### src/rtl/bnnroll_pkg.sv
// Shared state encoding and width helpers for the rolled BNN classifier control path.
// Pure declarations: no timing, no flow control.
package bnnroll_pkg;

  typedef enum logic [1:0] {
    ST_IDLE = 2'd0,
    ST_HID  = 2'd1,
    ST_CLS  = 2'd2,
    ST_DONE = 2'd3
  } state_e;

  // Index widths never collapse to zero bits, even for a single-entry range.
  function automatic int clog2_min1(input int n);
    return (n > 1) ? $clog2(n) : 1;
  endfunction

  // Class score is a popcount over all hidden bits, so it must hold HIDDEN_CNT itself.
  function automatic int sum_bits(input int hidden_cnt);
    return clog2_min1(hidden_cnt + 1);
  endfunction

endpackage

### src/rtl/bnnroll_argmax_tracker.sv
// Running argmax over serially presented class scores; strict greater-than so ties keep the lowest index.
// Best values include the current cycle's score combinationally; state updates on the same edge.
module bnnroll_argmax_tracker #(
  parameter int IDX_W   = 3,
  parameter int SCORE_W = 6
) (
  input  logic               clk,
  input  logic               rst,
  input  logic               en_i,
  input  logic               first_i,
  input  logic [IDX_W-1:0]   idx_i,
  input  logic [SCORE_W-1:0] score_i,
  output logic [IDX_W-1:0]   best_idx_o,
  output logic [SCORE_W-1:0] best_score_o
);

  logic [IDX_W-1:0]   best_idx_q, best_idx_d;
  logic [SCORE_W-1:0] best_score_q, best_score_d;

  always_comb begin
    best_idx_d   = best_idx_q;
    best_score_d = best_score_q;
    if (en_i && (first_i || (score_i > best_score_q))) begin
      best_idx_d   = idx_i;
      best_score_d = score_i;
    end
  end

  always_ff @(posedge clk or posedge rst) begin
    if (rst) begin
      best_idx_q   <= '0;
      best_score_q <= '0;
    end else begin
      best_idx_q   <= best_idx_d;
      best_score_q <= best_score_d;
    end
  end

  assign best_idx_o   = best_idx_d;
  assign best_score_o = best_score_d;

endmodule

### src/rtl/bnnroll_seq_ctrl.sv
// Sequences the rolled BNN datapath: one hidden neuron per cycle, then one class per cycle with argmax.
// Result valid HIDDEN_CNT+CLASS_CNT+1 cycles after accept; out_valid holds until out_ready, one sample in flight.
module bnnroll_seq_ctrl
  import bnnroll_pkg::*;
#(
  parameter  int HIDDEN_CNT = 40,
  parameter  int CLASS_CNT  = 6,
  localparam int SUM_BITS   = sum_bits(HIDDEN_CNT),
  localparam int HID_W      = clog2_min1(HIDDEN_CNT),
  localparam int CLS_W      = clog2_min1(CLASS_CNT)
) (
  input  logic                clk,
  input  logic                rst,
  input  logic                in_valid,
  output logic                in_ready,
  output logic                feat_load,
  output logic                hid_en,
  output logic [HID_W-1:0]    hid_idx,
  output logic                cls_en,
  output logic [CLS_W-1:0]    cls_idx,
  input  logic [SUM_BITS-1:0] cls_score,
  output logic [CLS_W-1:0]    prediction,
  output logic                out_valid,
  input  logic                out_ready,
  output logic                busy
);

  localparam logic [HID_W-1:0] HID_LAST = HID_W'(HIDDEN_CNT - 1);
  localparam logic [CLS_W-1:0] CLS_LAST = CLS_W'(CLASS_CNT - 1);

  state_e              state_q, state_d;
  logic [HID_W-1:0]    hid_idx_q, hid_idx_d;
  logic [CLS_W-1:0]    cls_idx_q, cls_idx_d;
  logic [CLS_W-1:0]    prediction_q, prediction_d;
  logic                feat_load_q, feat_load_d;
  logic [CLS_W-1:0]    best_idx;
  logic [SUM_BITS-1:0] best_score_unused;

  // The running best score only matters inside the tracker; the top consumes the index.
  bnnroll_argmax_tracker #(
    .IDX_W   (CLS_W),
    .SCORE_W (SUM_BITS)
  ) u_argmax (
    .clk          (clk),
    .rst          (rst),
    .en_i         (state_q == ST_CLS),
    .first_i      (cls_idx_q == '0),
    .idx_i        (cls_idx_q),
    .score_i      (cls_score),
    .best_idx_o   (best_idx),
    .best_score_o (best_score_unused)
  );

  always_comb begin
    state_d      = state_q;
    hid_idx_d    = hid_idx_q;
    cls_idx_d    = cls_idx_q;
    prediction_d = prediction_q;
    feat_load_d  = 1'b0;
    case (state_q)
      ST_IDLE: begin
        if (in_valid) begin
          state_d     = ST_HID;
          feat_load_d = 1'b1;
        end
      end
      ST_HID: begin
        if (hid_idx_q == HID_LAST) begin
          hid_idx_d = '0;
          state_d   = ST_CLS;
        end else begin
          hid_idx_d = hid_idx_q + HID_W'(1);
        end
      end
      ST_CLS: begin
        if (cls_idx_q == CLS_LAST) begin
          cls_idx_d    = '0;
          state_d      = ST_DONE;
          // best_idx already folds in the last class's comparison.
          prediction_d = best_idx;
        end else begin
          cls_idx_d = cls_idx_q + CLS_W'(1);
        end
      end
      ST_DONE: begin
        if (out_ready) state_d = ST_IDLE;
      end
      default: state_d = ST_IDLE;
    endcase
  end

  always_ff @(posedge clk or posedge rst) begin
    if (rst) begin
      state_q      <= ST_IDLE;
      hid_idx_q    <= '0;
      cls_idx_q    <= '0;
      prediction_q <= '0;
      feat_load_q  <= 1'b0;
    end else begin
      state_q      <= state_d;
      hid_idx_q    <= hid_idx_d;
      cls_idx_q    <= cls_idx_d;
      prediction_q <= prediction_d;
      feat_load_q  <= feat_load_d;
    end
  end

  assign in_ready   = (state_q == ST_IDLE);
  assign busy       = (state_q != ST_IDLE);
  assign hid_en     = (state_q == ST_HID);
  assign cls_en     = (state_q == ST_CLS);
  assign out_valid  = (state_q == ST_DONE);
  assign feat_load  = feat_load_q;
  assign hid_idx    = hid_idx_q;
  assign cls_idx    = cls_idx_q;
  assign prediction = prediction_q;

endmodule

### config.mk
export PLATFORM = ihp-sg13g2
export DESIGN_NAME = bnnroll_seq_ctrl
export DESIGN_NICKNAME = d
export VERILOG_FILES = /design/src/rtl/bnnroll_pkg.sv /design/src/rtl/bnnroll_argmax_tracker.sv /design/src/rtl/bnnroll_seq_ctrl.sv
export SDC_FILE = /design/constraint.sdc
export NUM_CORES = 1
export LEC_CHECK = 0
export ABC_AREA = 1
export ABC_CLOCK_PERIOD_IN_PS = 1300
export BUFFER_PORTS_ARGS = -buffer_cell sg13g2_buf_2
export CAP_MARGIN = 20
export CORE_ASPECT_RATIO = 1.4
export CORE_UTILIZATION = 30
export DETAILED_ROUTE_END_ITERATION = 10
export PLACE_DENSITY = 0.6
export RECOVER_POWER = 50
export SLEW_MARGIN = 15
export SYNTH_ARGS = -nofsm -noshare
export SYNTH_HDL_FRONTEND = slang
export SYNTH_SLANG_ARGS = --single-unit
### constraint.sdc
create_clock -name clk -period 1.3 [get_ports clk]
set_input_delay 0 -clock clk [delete_from_list [all_inputs] [get_ports clk]]
set_output_delay 0 -clock clk [all_outputs]
set_load 0.01 [all_outputs]
Word-level counts from Yosys, hierarchy flattened --
Index checks and enable logic that the tools add are counted.
Cells by class: reductions and logical operators 7, order comparisons 1, muxes and demuxes 10, equal/unequal tests 9, add/sub/neg operators 2
Operators with widths (number):
- $mux 2 | 4
- $pmux 2 s4 | 1
- $add 6x1->6 const B | 1
- $eq 6x6->1 const B | 1
- $gt 6x6->1 | 1
- $mux 3 | 2
- $mux 6 | 1
- $eq 2x2->1 const B | 2
- $ne 2x1->1 const B | 2
- $ne 2x2->1 const B | 2
- $reduce_and 4->1 | 1
- $add 3x1->3 const B | 1
- $eq 3x3->1 const B | 1
- $logic_not 3->1 | 1
- $eq 2x1->1 const B | 1
- $logic_not 2->1 | 1
- $mux 1 | 2
- $reduce_and 2->1 | 1
- $reduce_bool 2->1 | 1
- $logic_and 1x1->1 | 1
- $logic_or 1x1->1 | 1
Storage, ports and cells: bits of input ports 10, register bits after elaboration 24, logic and storage cells 36, output and inout bits 18

Depth between registers and ports, before layout --
Gate-level depths: netlist of the first run.
depth in word-level cells 4, depth in mapped cells 13, gate-level depth less buffers 13

Hierarchy --
Synthesis of the first run repeated with hierarchy kept, for this count alone.
Second synthesis, totals: cells, all modules 143, area, all modules 2238.9 µm²
Modules (own cells, without submodules):
- bnnroll_seq_ctrl | area an instance 1333.6 µm², cells an instance 80, instances 1, seq. area each 734.8 µm²
- bnnroll_argmax_tracker | area an instance 905.3 µm², cells an instance 63, instances 1, seq. area each 440.9 µm²

Worst setup path after synthesis of the first run --
OpenSTA, ideal clock, no wires.
kind register to register, start point register state_q[0], end point register hid_idx_q[5], in the netlist hid_idx[5], path buffers 0, library setup time 122 ps, cell stages (with the launch flop) 9, setup slack 336 ps, data required time 1178 ps, arrival time 842 ps, clock period less this slack 964 ps, cell sequence dfrbpq_1 inv_4 nor2_2 inv_2 nor2_2 nand2_2 xnor2_1 nor4_1 nor2_1
On the way: cells in the longest elaborated chain, start to end 1
Ends and longest elaborated chain:
- start, declared | line bnnroll_seq_ctrl.sv:31 | state_e state_q, state_d;
- start signal, assigned | line bnnroll_seq_ctrl.sv:100 | state_q <= state_d;
- $eq 2x1->1
- net hid_en | line bnnroll_seq_ctrl.sv:17 | output logic hid_en,
- end signal, assigned | line bnnroll_seq_ctrl.sv:101 | hid_idx_q <= hid_idx_d;
- end, declared | line bnnroll_seq_ctrl.sv:32 | logic [HID_W-1:0] hid_idx_q, hid_idx_d;
The timed path passes the listed nets, and every way through them passes these cells. A chain may end at the register's enable or synchronous reset.

Worst setup path in the final report of the first run --
start point register state_q[0], end point register hid_idx_q[5], in the netlist hid_idx[5]
On the way: cells in the longest elaborated chain, start to end 1
Ends and longest elaborated chain:
- $eq 2x1->1 | line bnnroll_seq_ctrl.sv:60 | case (state_q)
No other way between the ends.

==> results of run 1 <==
-- metrics by stage --
step                      utilization  power, mW  setup WS, ns
after floorplan                     -       2.04         0.336
after global placement          0.346       2.32         0.234
after detailed placement        0.346       2.34         0.205
after CTS                       0.361       2.63         0.211
after global routing            0.359       2.74        0.0773
final                           0.359       2.58         0.217
-- repair_timing --
action                                  CTS  global route
hold buffers                              2             0
endpoints found under the hold margin     2             0
endpoints found under the setup margin    0             0
-- state kept, by name (all words and copies together), names as in the netlist --
signal,cells
hid_idx,6
u_argmax.best_score_q,6
cls_idx,3
prediction,3
u_argmax.best_idx_q,3
state_q,2
feat_load,1
-- worst register-to-register path: stages (launching register included) --
cell             delay, ns
sg13g2_dfrbpq_1       0.28
sg13g2_inv_4          0.05
sg13g2_nor2_2         0.11
sg13g2_inv_2          0.07
sg13g2_nor2_2         0.09
sg13g2_nand2_2        0.07
sg13g2_xnor2_1        0.11
sg13g2_nor4_1         0.14
sg13g2_nor2_1         0.06
-- power by group --
group	internal [mW]	switching (mW)
Combinational	0.311	0.378
Clock	0.142	0.151
Sequential	1.43	0.162
Total	1.89	0.690
-- worst max path at each step --
stage | endpoint | slack, ns
5_1_grt | prediction[1] | 0.08
6_report | hid_idx[5] | 0.22
4_1_cts | prediction[1] | 0.21
3_5_place_dp | hid_idx[5] | 0.21
3_3_place_gp | prediction[1] | 0.23
2_1_floorplan | hid_idx[5] | 0.34
-- layout by cell type (no fill, tap or decap), types with 2 or more instances in the layout --
cell                  count
sg13g2_a21oi_1            7
sg13g2_a22oi_1            3
sg13g2_and2_1             2
sg13g2_buf_1             15
sg13g2_buf_2             18
sg13g2_buf_4              5
sg13g2_dfrbpq_1          24
sg13g2_dlygate4sd3_1      2
sg13g2_inv_1             21
sg13g2_inv_2              2
sg13g2_inv_4              3
sg13g2_nand2_1           20
sg13g2_nand2_2            7
sg13g2_nand3_1            6
sg13g2_nor2_1            10
sg13g2_nor2_2             6
sg13g2_nor3_1             3
sg13g2_o21ai_1            7
sg13g2_xnor2_1            5
-- layout make-up --
type	instances	area (µm²)
fill	480	4450
clock buffer	5	72.6
timing repair buffer	35	305
multi-input combinational	83	773
inverter	26	161
sequential	24	1180
-- kinds of logic after synthesis --
kind of cell,share of synthesized area
AND/OR/NAND/NOR,0.234
XOR/XNOR,0.0408
buffers and inverters,0.0867
AO/OA/AOI/OAI,0.0875
flip-flops,0.551
-- routing by layer --
| metal | GRT usage | vias up |
|---|---|---|
| Metal1 | - | 522 |
| Metal2 | 0.0953 | 392 |
| Metal3 | 0.0619 | 8 |
| Metal4 | 0 | 0 |
| Metal5 | 0 | - |
==> summary.md, run 1 <==
| Metric | Value |
|---|---|
| Status | completed |
| Sum of buffers and inverters on the critical path | 2 |
| Class of the most critical setup path | reg -> reg |
| Number of max-fanout violations in the final report | 0 |
| Critical path's most frequent cell | sg13g2_nor2_2 |
| Slew at the pin with the worst max-slew slack | 0.221 ns |
| Number of DRC markers after the initial detailed-route iteration | 69 |
| R2R cell count | 8 |
| Final nets | 185 |
| Max transition margin | 0.912 |
| Wire length after detailed routing | 3620 µm |
| Number of vias after detailed routing | 922 |
| Hold Worst Slack | 0.00952 ns |
| I/O Pins | 28 |
| Final sum of negative setup slack | 0 ns |
| Max H-tree Level | 2 |
| Count of antenna-violating nets left after detailed routing | 0 |
| Remaining global-route overflow | 0 |
| Top cells by area in the synthesized netlist | sg13g2_dfrbpq_1 (55%), sg13g2_nand2_1 (6.8%), sg13g2_inv_1 (5.4%) |
| Class of the tightest hold or removal check | in -> reg |
| Clock-pin slew on the worst setup and hold paths | 0.04 ns |
| Port Buf Inserts | 27 |
| Number of tap cells added at floorplan | 0 |
| Area share of the largest cell type after synthesis | 0.551 |
| Min Clock Period, post-route | 1.08 ns |
| Number of CTS-inserted buffers | 5 |
| Number of cells on the worst hold path | 3 |
| Number of global-route vias before repair | 973 |
| Total global routing track utilization | 0.0384 |
| Remaining routing DRC violations | 0 |
| Starting utilization of the core area | 0.308 |
| Proportion of layout cells with a drive suffix above 1 | 0.237 |
| Leak pwr | 283 nW |
| Number of iterations in the first detailed-routing pass | 4 |
| Final critical-path share of the clock period | 0.833 |
| Maxcap violations | 0 |
| Design Area, Final | 2490 µm² |
| Critical register-to-register path endpoint | hid_idx[5] |
| Gp weighted congestion | 0.528 |
| Area of the core | 6930 µm² |
| Commonest cells post-synth | sg13g2_dfrbpq_1 (24), sg13g2_inv_1 (21), sg13g2_nand2_1 (20) |
| Final non-filler cell total | 173 |
| Wire length of the first global-routing pass | 5840 µm |
| Synth Area per Inst | 15.9 µm² |
| Final-report max-slew violation count | 0 |
| Die Height | 135 µm |
| Yosys warns | 1 |
| DP Wirelength | 2970 µm |
| Most instantiated library cell after synthesis | sg13g2_dfrbpq_1 |
| Placed inst area | 2400 µm² |
| Required time at the endpoint of the critical path | 1.37 ns |
| Nets in the synthesized netlist | 144 |
| Uppermost signal routing layer after detailed routing | Metal4 |
| Sequence of cells on the critical path | inv_4 -> nor2_2 -> inv_2 -> nor2_2 -> nand2_2 -> xnor2_1 -> nor4_1 -> nor2_1 |
| Cell depth of the worst setup path | 8 |
| Crit path capture type | flop |
| Beginning of the worst register-to-register path | state_q[0] |
| Slowest stage delay, CP | 0.28 ns |
| Type of origin of the critical path | flop |
| Worst-path cell with the longest stage delay | sg13g2_dfrbpq_1 |
| Commonest register cell after synthesis | sg13g2_dfrbpq_1 |
| Worst hold start | cls_score[5] |
| Resized cells post-CTS | 0 |
| Largest driver fanout on the critical path | 6 |
| Number of placed instances, taps included | 166 |
| Highest clock rate | 923 MHz |
| Final setup violation count | 0 |
| Launch point of the worst path | state_q[0] |
| CTS sink count | 24 |
| Cell area power density | 1040 nW/µm² |
| CP top delay family | simple AND/OR/NAND/NOR gates |
| Clock tree from TritonCTS | done |
| Count of state elements after synthesis | 24 |
| Number of different library cells in the post-synthesis netlist | 23 |
| Worst-case hold path end point | u_argmax.best_score_q[5] |
| Metal3 wirelength from detailed routing | 1540 µm |
| Insertion delay of the later-clocked pin in the worst-skew pair | 0.19 ns |
| Area growth from synthesis to layout | 16.6% |
| Endpoint arrival time on the critical path | 1.16 ns |
| Sum of Metal4 wire segment lengths after detailed routing | 39 µm |
| Max Buffers Root-to-Sink | 2 |
| Pin count of the biggest net entering global routing | 9 |
| Final antenna diode count | 0 |
| Flop2flop setup slack | 0.22 ns |
| Worst VDD drop | 17.4 mV |
| Sequential cell area fraction in the yosys report | 0.551 |
| Initial antenna violation count | 0 |
| Number of post-CTS setup repair buffers | 0 |
| Routed wire per std cell | 20.9 µm |
| RSZ-0062 raised after global routing | false |
| Detail-routed via count per cell | 5.33 |
| DRT Metal2 WL | 2040 µm |
| Worst setup skew after layout | 0.00174 ns |
| Cell type with the largest total area after synthesis | sg13g2_dfrbpq_1 |
| Area of the die | 14300 µm² |
| Root buf cell | sg13g2_buf_4 |
| Number of instances in the synthesized netlist | 134 |
| Number of hold violations in the final report | 0 |
| Cell Area, Synth | 2130 µm² |
| Row count | 26 |
| Die Span X | 106 µm |
(Power assumes the default switching activity.)
==> run 2, diff against run 1 <==
--- a/config.mk
+++ b/config.mk
@@ -6,7 +6,7 @@
 export NUM_CORES = 1
 export LEC_CHECK = 0
 export ABC_AREA = 1
-export ABC_CLOCK_PERIOD_IN_PS = 1300
+export ABC_CLOCK_PERIOD_IN_PS = 1000
 export BUFFER_PORTS_ARGS = -buffer_cell sg13g2_buf_2
 export CAP_MARGIN = 20
 export CORE_ASPECT_RATIO = 1.4
==> constraint.sdc (replaced) <==
create_clock -name clk -period 1 [get_ports clk]
set_input_delay 0 -clock clk [delete_from_list [all_inputs] [get_ports clk]]
set_output_delay 0 -clock clk [all_outputs]
set_load 0.01 [all_outputs]
==> summary.md, run 2 (synthesis gave the netlist of run 1 again) <==
| Metric | Value |
|---|---|
| Status | finished with violations |
| Violations in the final reports | setup timing |
| Hold Worst Slack | 0.00231 ns (-0.00721 ns) |
| Worst-case hold path end point | u_argmax.best_score_q[4] |
| Slowest stage delay, CP | 0.20 ns (-0.08 ns) |
| I/O Pins | 28 (unchanged) |
| Die Span X | 106 µm (unchanged) |
| Initial antenna violation count | 0 (unchanged) |
| Class of the tightest hold or removal check | in -> reg |
| Critical path's most frequent cell | sg13g2_nand2_2 |
| Sequence of cells on the critical path | inv_4 -> nand2_1 -> nand2_1 -> nand2_2 -> nand2_2 -> nand2_2 -> nand2_2 -> nand2_2 -> nand2_2 -> nand2_2 -> buf_8 -> nor2_1 -> a21oi_1 |
| Min Clock Period, post-route | 1.04 ns (-0.0467 ns) |
| CTS sink count | 24 (unchanged) |
| Beginning of the worst register-to-register path | u_argmax.best_score_q[1] |
| Largest driver fanout on the critical path | 8 (+2) |
| Highest clock rate | 965 MHz (+4.5%) |
| Slew at the pin with the worst max-slew slack | 0.225 ns (+0.00419 ns) |
| Max H-tree Level | 2 (unchanged) |
| Sequential cell area | 1180 µm² (+0.31%) |
| R2R cell count | 13 (+5) |
| Worst setup skew after layout | 0.00495 ns (+0.00321 ns) |
| Count of antenna-violating nets left after detailed routing | 0 (unchanged) |
| Number of max-fanout violations in the final report | 0 (unchanged) |
| Number of DRC markers after the initial detailed-route iteration | 61 (-12%) |
| Row count | 26 (unchanged) |
| Required time at the endpoint of the critical path | 1.07 ns (-0.30 ns) |
| Number of vias after detailed routing | 978 (+6.1%) |
| Type of origin of the critical path | flop |
| Combined area of the multi-input logic cells | 797 µm² (+3.1%) |
| Pin count of the biggest net entering global routing | 9 (unchanged) |
| Worst VDD drop | 10.1 mV (-42%) |
| Class of the most critical setup path | reg -> reg |
| Port Buf Inserts | 27 (unchanged) |
| Most frequent cells in the layout | sg13g2_buf_2 (25), sg13g2_dfrbpq_1 (22), sg13g2_inv_1 (21), sg13g2_buf_1 (19), sg13g2_nand2_1 (17) |
| Die Height | 135 µm (unchanged) |
| Number of hold violations in the final report | 0 (unchanged) |
| Max transition margin | 0.910 (-0.00167) |
| Endpoint arrival time on the critical path | 1.11 ns (-0.05 ns) |
| Clock tree from TritonCTS | done |
| Wire length of the first global-routing pass | 5960 µm (+2.1%) |
| Critical register-to-register path endpoint | u_argmax.best_score_q[2] |
| Number of tap cells added at floorplan | 0 (unchanged) |
| Clock-pin slew on the worst setup and hold paths | 0.05 ns (about the same) |
| Area of the core | 6930 µm² (unchanged) |
| Final antenna diode count | 0 (unchanged) |
| Routed wire per std cell | 19.7 µm (-5.6%) |
| Detail-routed via count per cell | 5.23 (-1.9%) |
| Remaining global-route overflow | 0 (unchanged) |
| Wire length after detailed routing | 3690 µm (+2.1%) |
| Insertion delay of the later-clocked pin in the worst-skew pair | 0.19 ns (about the same) |
| Area of the die | 14300 µm² (unchanged) |
| Worst-path cell with the longest stage delay | sg13g2_dfrbpq_2 |
| Maxcap violations | 0 (unchanged) |
| Number of cells on the worst hold path | 3 (unchanged) |
| Most common library cell in the layout ignoring fill and taps | sg13g2_buf_2 |
| Number of global-route vias before repair | 1028 (+5.7%) |
| Flop2flop setup slack | -0.04 ns (-0.25 ns) |
| Proportion of layout cells with a drive suffix above 1 | 0.310 (+0.0732) |
| Max Buffers Root-to-Sink | 2 (unchanged) |
| RSZ-0062 raised after global routing | true |
| DP Wirelength | 2890 µm (-2.8%) |
| Area growth from synthesis to layout | 25.2% |
| Cell area power density | 1300 nW/µm² (+26%) |
| Gp weighted congestion | 0.525 (-0.51%) |
| Number of CTS-inserted buffers | 5 (unchanged) |
| Final nets | 199 (+7.6%) |
| Total global routing track utilization | 0.0389 (+0.000443) |
| Final-layout fill cell count | 482 (+0.42%) |
| Crit path capture type | flop |
| Final critical-path share of the clock period | 1.04 (+0.203) |
| Design Area, Final | 2670 µm² (+7.4%) |
| Root buf cell | sg13g2_buf_4 |
| Starting utilization of the core area | 0.308 (unchanged) |
| Number of iterations in the first detailed-routing pass | 4 (unchanged) |
| Final-report max-slew violation count | 0 (unchanged) |
| Worst path setup slack after routing | -0.0367 ns (-0.253 ns) |
| Leak pwr | 273 nW (-3.6%) |
| Placed inst area | 2490 µm² (+3.8%) |
| Remaining routing DRC violations | 0 (unchanged) |
| Final core occ | 0.385 (+0.0264) |
| Final setup violation count | 5 (+5) |
| Worst hold start | cls_score[4] |
-- run 2: repair_timing --
action / in CTS / in global routing
endpoints found under the setup margin: 3 / 13
cloned: 0 / 0
endpoints found under the hold margin: 2 / 1
resized for setup: 0 / 11
hold buffers: 2 / 1
pin swaps: 0 / 4
setup buffers: 0 / 2
-- run 2: per-stage QoR --
stage          total power, mW  setup WS, ns  TNS, ns  cells
5_1_grt                   3.73        -0.112    -1.01    187
3_3_place_gp              3.09        0.0284        0    177
6_report                  3.48       -0.0367  -0.0775    187
4_1_cts                   3.48      -0.00996  -0.0268    184
3_5_place_dp              3.10       0.00452        0    177
2_1_floorplan             2.65        0.0357        0    134
-- run 2: report_power, final --
| part | internal [mW] | total (mW) | switching, mW |
|---|---|---|---|
| Clock | 0.184 | 0.381 | 0.196 |
| Combinational | 0.499 | 1.06 | 0.558 |
| Sequential | 1.87 | 2.05 | 0.176 |
-- run 2: worst max path at each step --
| stage | from | slack [ns] | cells past startpoint | endpoint |
|---|---|---|---|---|
| 3_5_place_dp | u_argmax.best_score_q[1] | 0.005 | 13 | u_argmax.best_score_q[1] |
| 3_3_place_gp | u_argmax.best_score_q[1] | 0.03 | 13 | u_argmax.best_score_q[1] |
| 2_1_floorplan | state_q[0] | 0.04 | 8 | hid_idx[5] |
| 6_report | u_argmax.best_score_q[1] | -0.04 | 13 | u_argmax.best_score_q[2] |
| 4_1_cts | u_argmax.best_score_q[1] | -0.01 | 13 | u_argmax.best_score_q[1] |
| 5_1_grt | u_argmax.best_score_q[1] | -0.11 | 13 | u_argmax.best_score_q[2] |
-- run 2: metal layers --
layer / global-route usage / up-vias / share of wire / wire, µm
Metal2: 0.0947 / 422 / 0.56 / 2070
Metal1: - / 551 / - / -
Metal4: 0 / 0 / 0.011 / 41
Metal3: 0.0640 / 5 / 0.43 / 1580
Metal5: 0 / - / 0 / 0
-- run 2: area by class of cell --
| type | count | area share |
|---|---|---|
| Inverter | 26 | 0.0605 |
| Clock buffer | 5 | 0.0272 |
| Sequential cell | 24 | 0.442 |
| Multi-Input combinational cell | 83 | 0.298 |
| Timing Repair Buffer | 49 | 0.173 |
-- run 2: critical path, delay by kind of cell, from the launching register on --
family,cells,cell delay (ns)
AO/OA/AOI/OAI,1,0.05
buffers and inverters,2,0.15
flip-flops,1,0.20
AND/OR/NAND/NOR,10,0.52
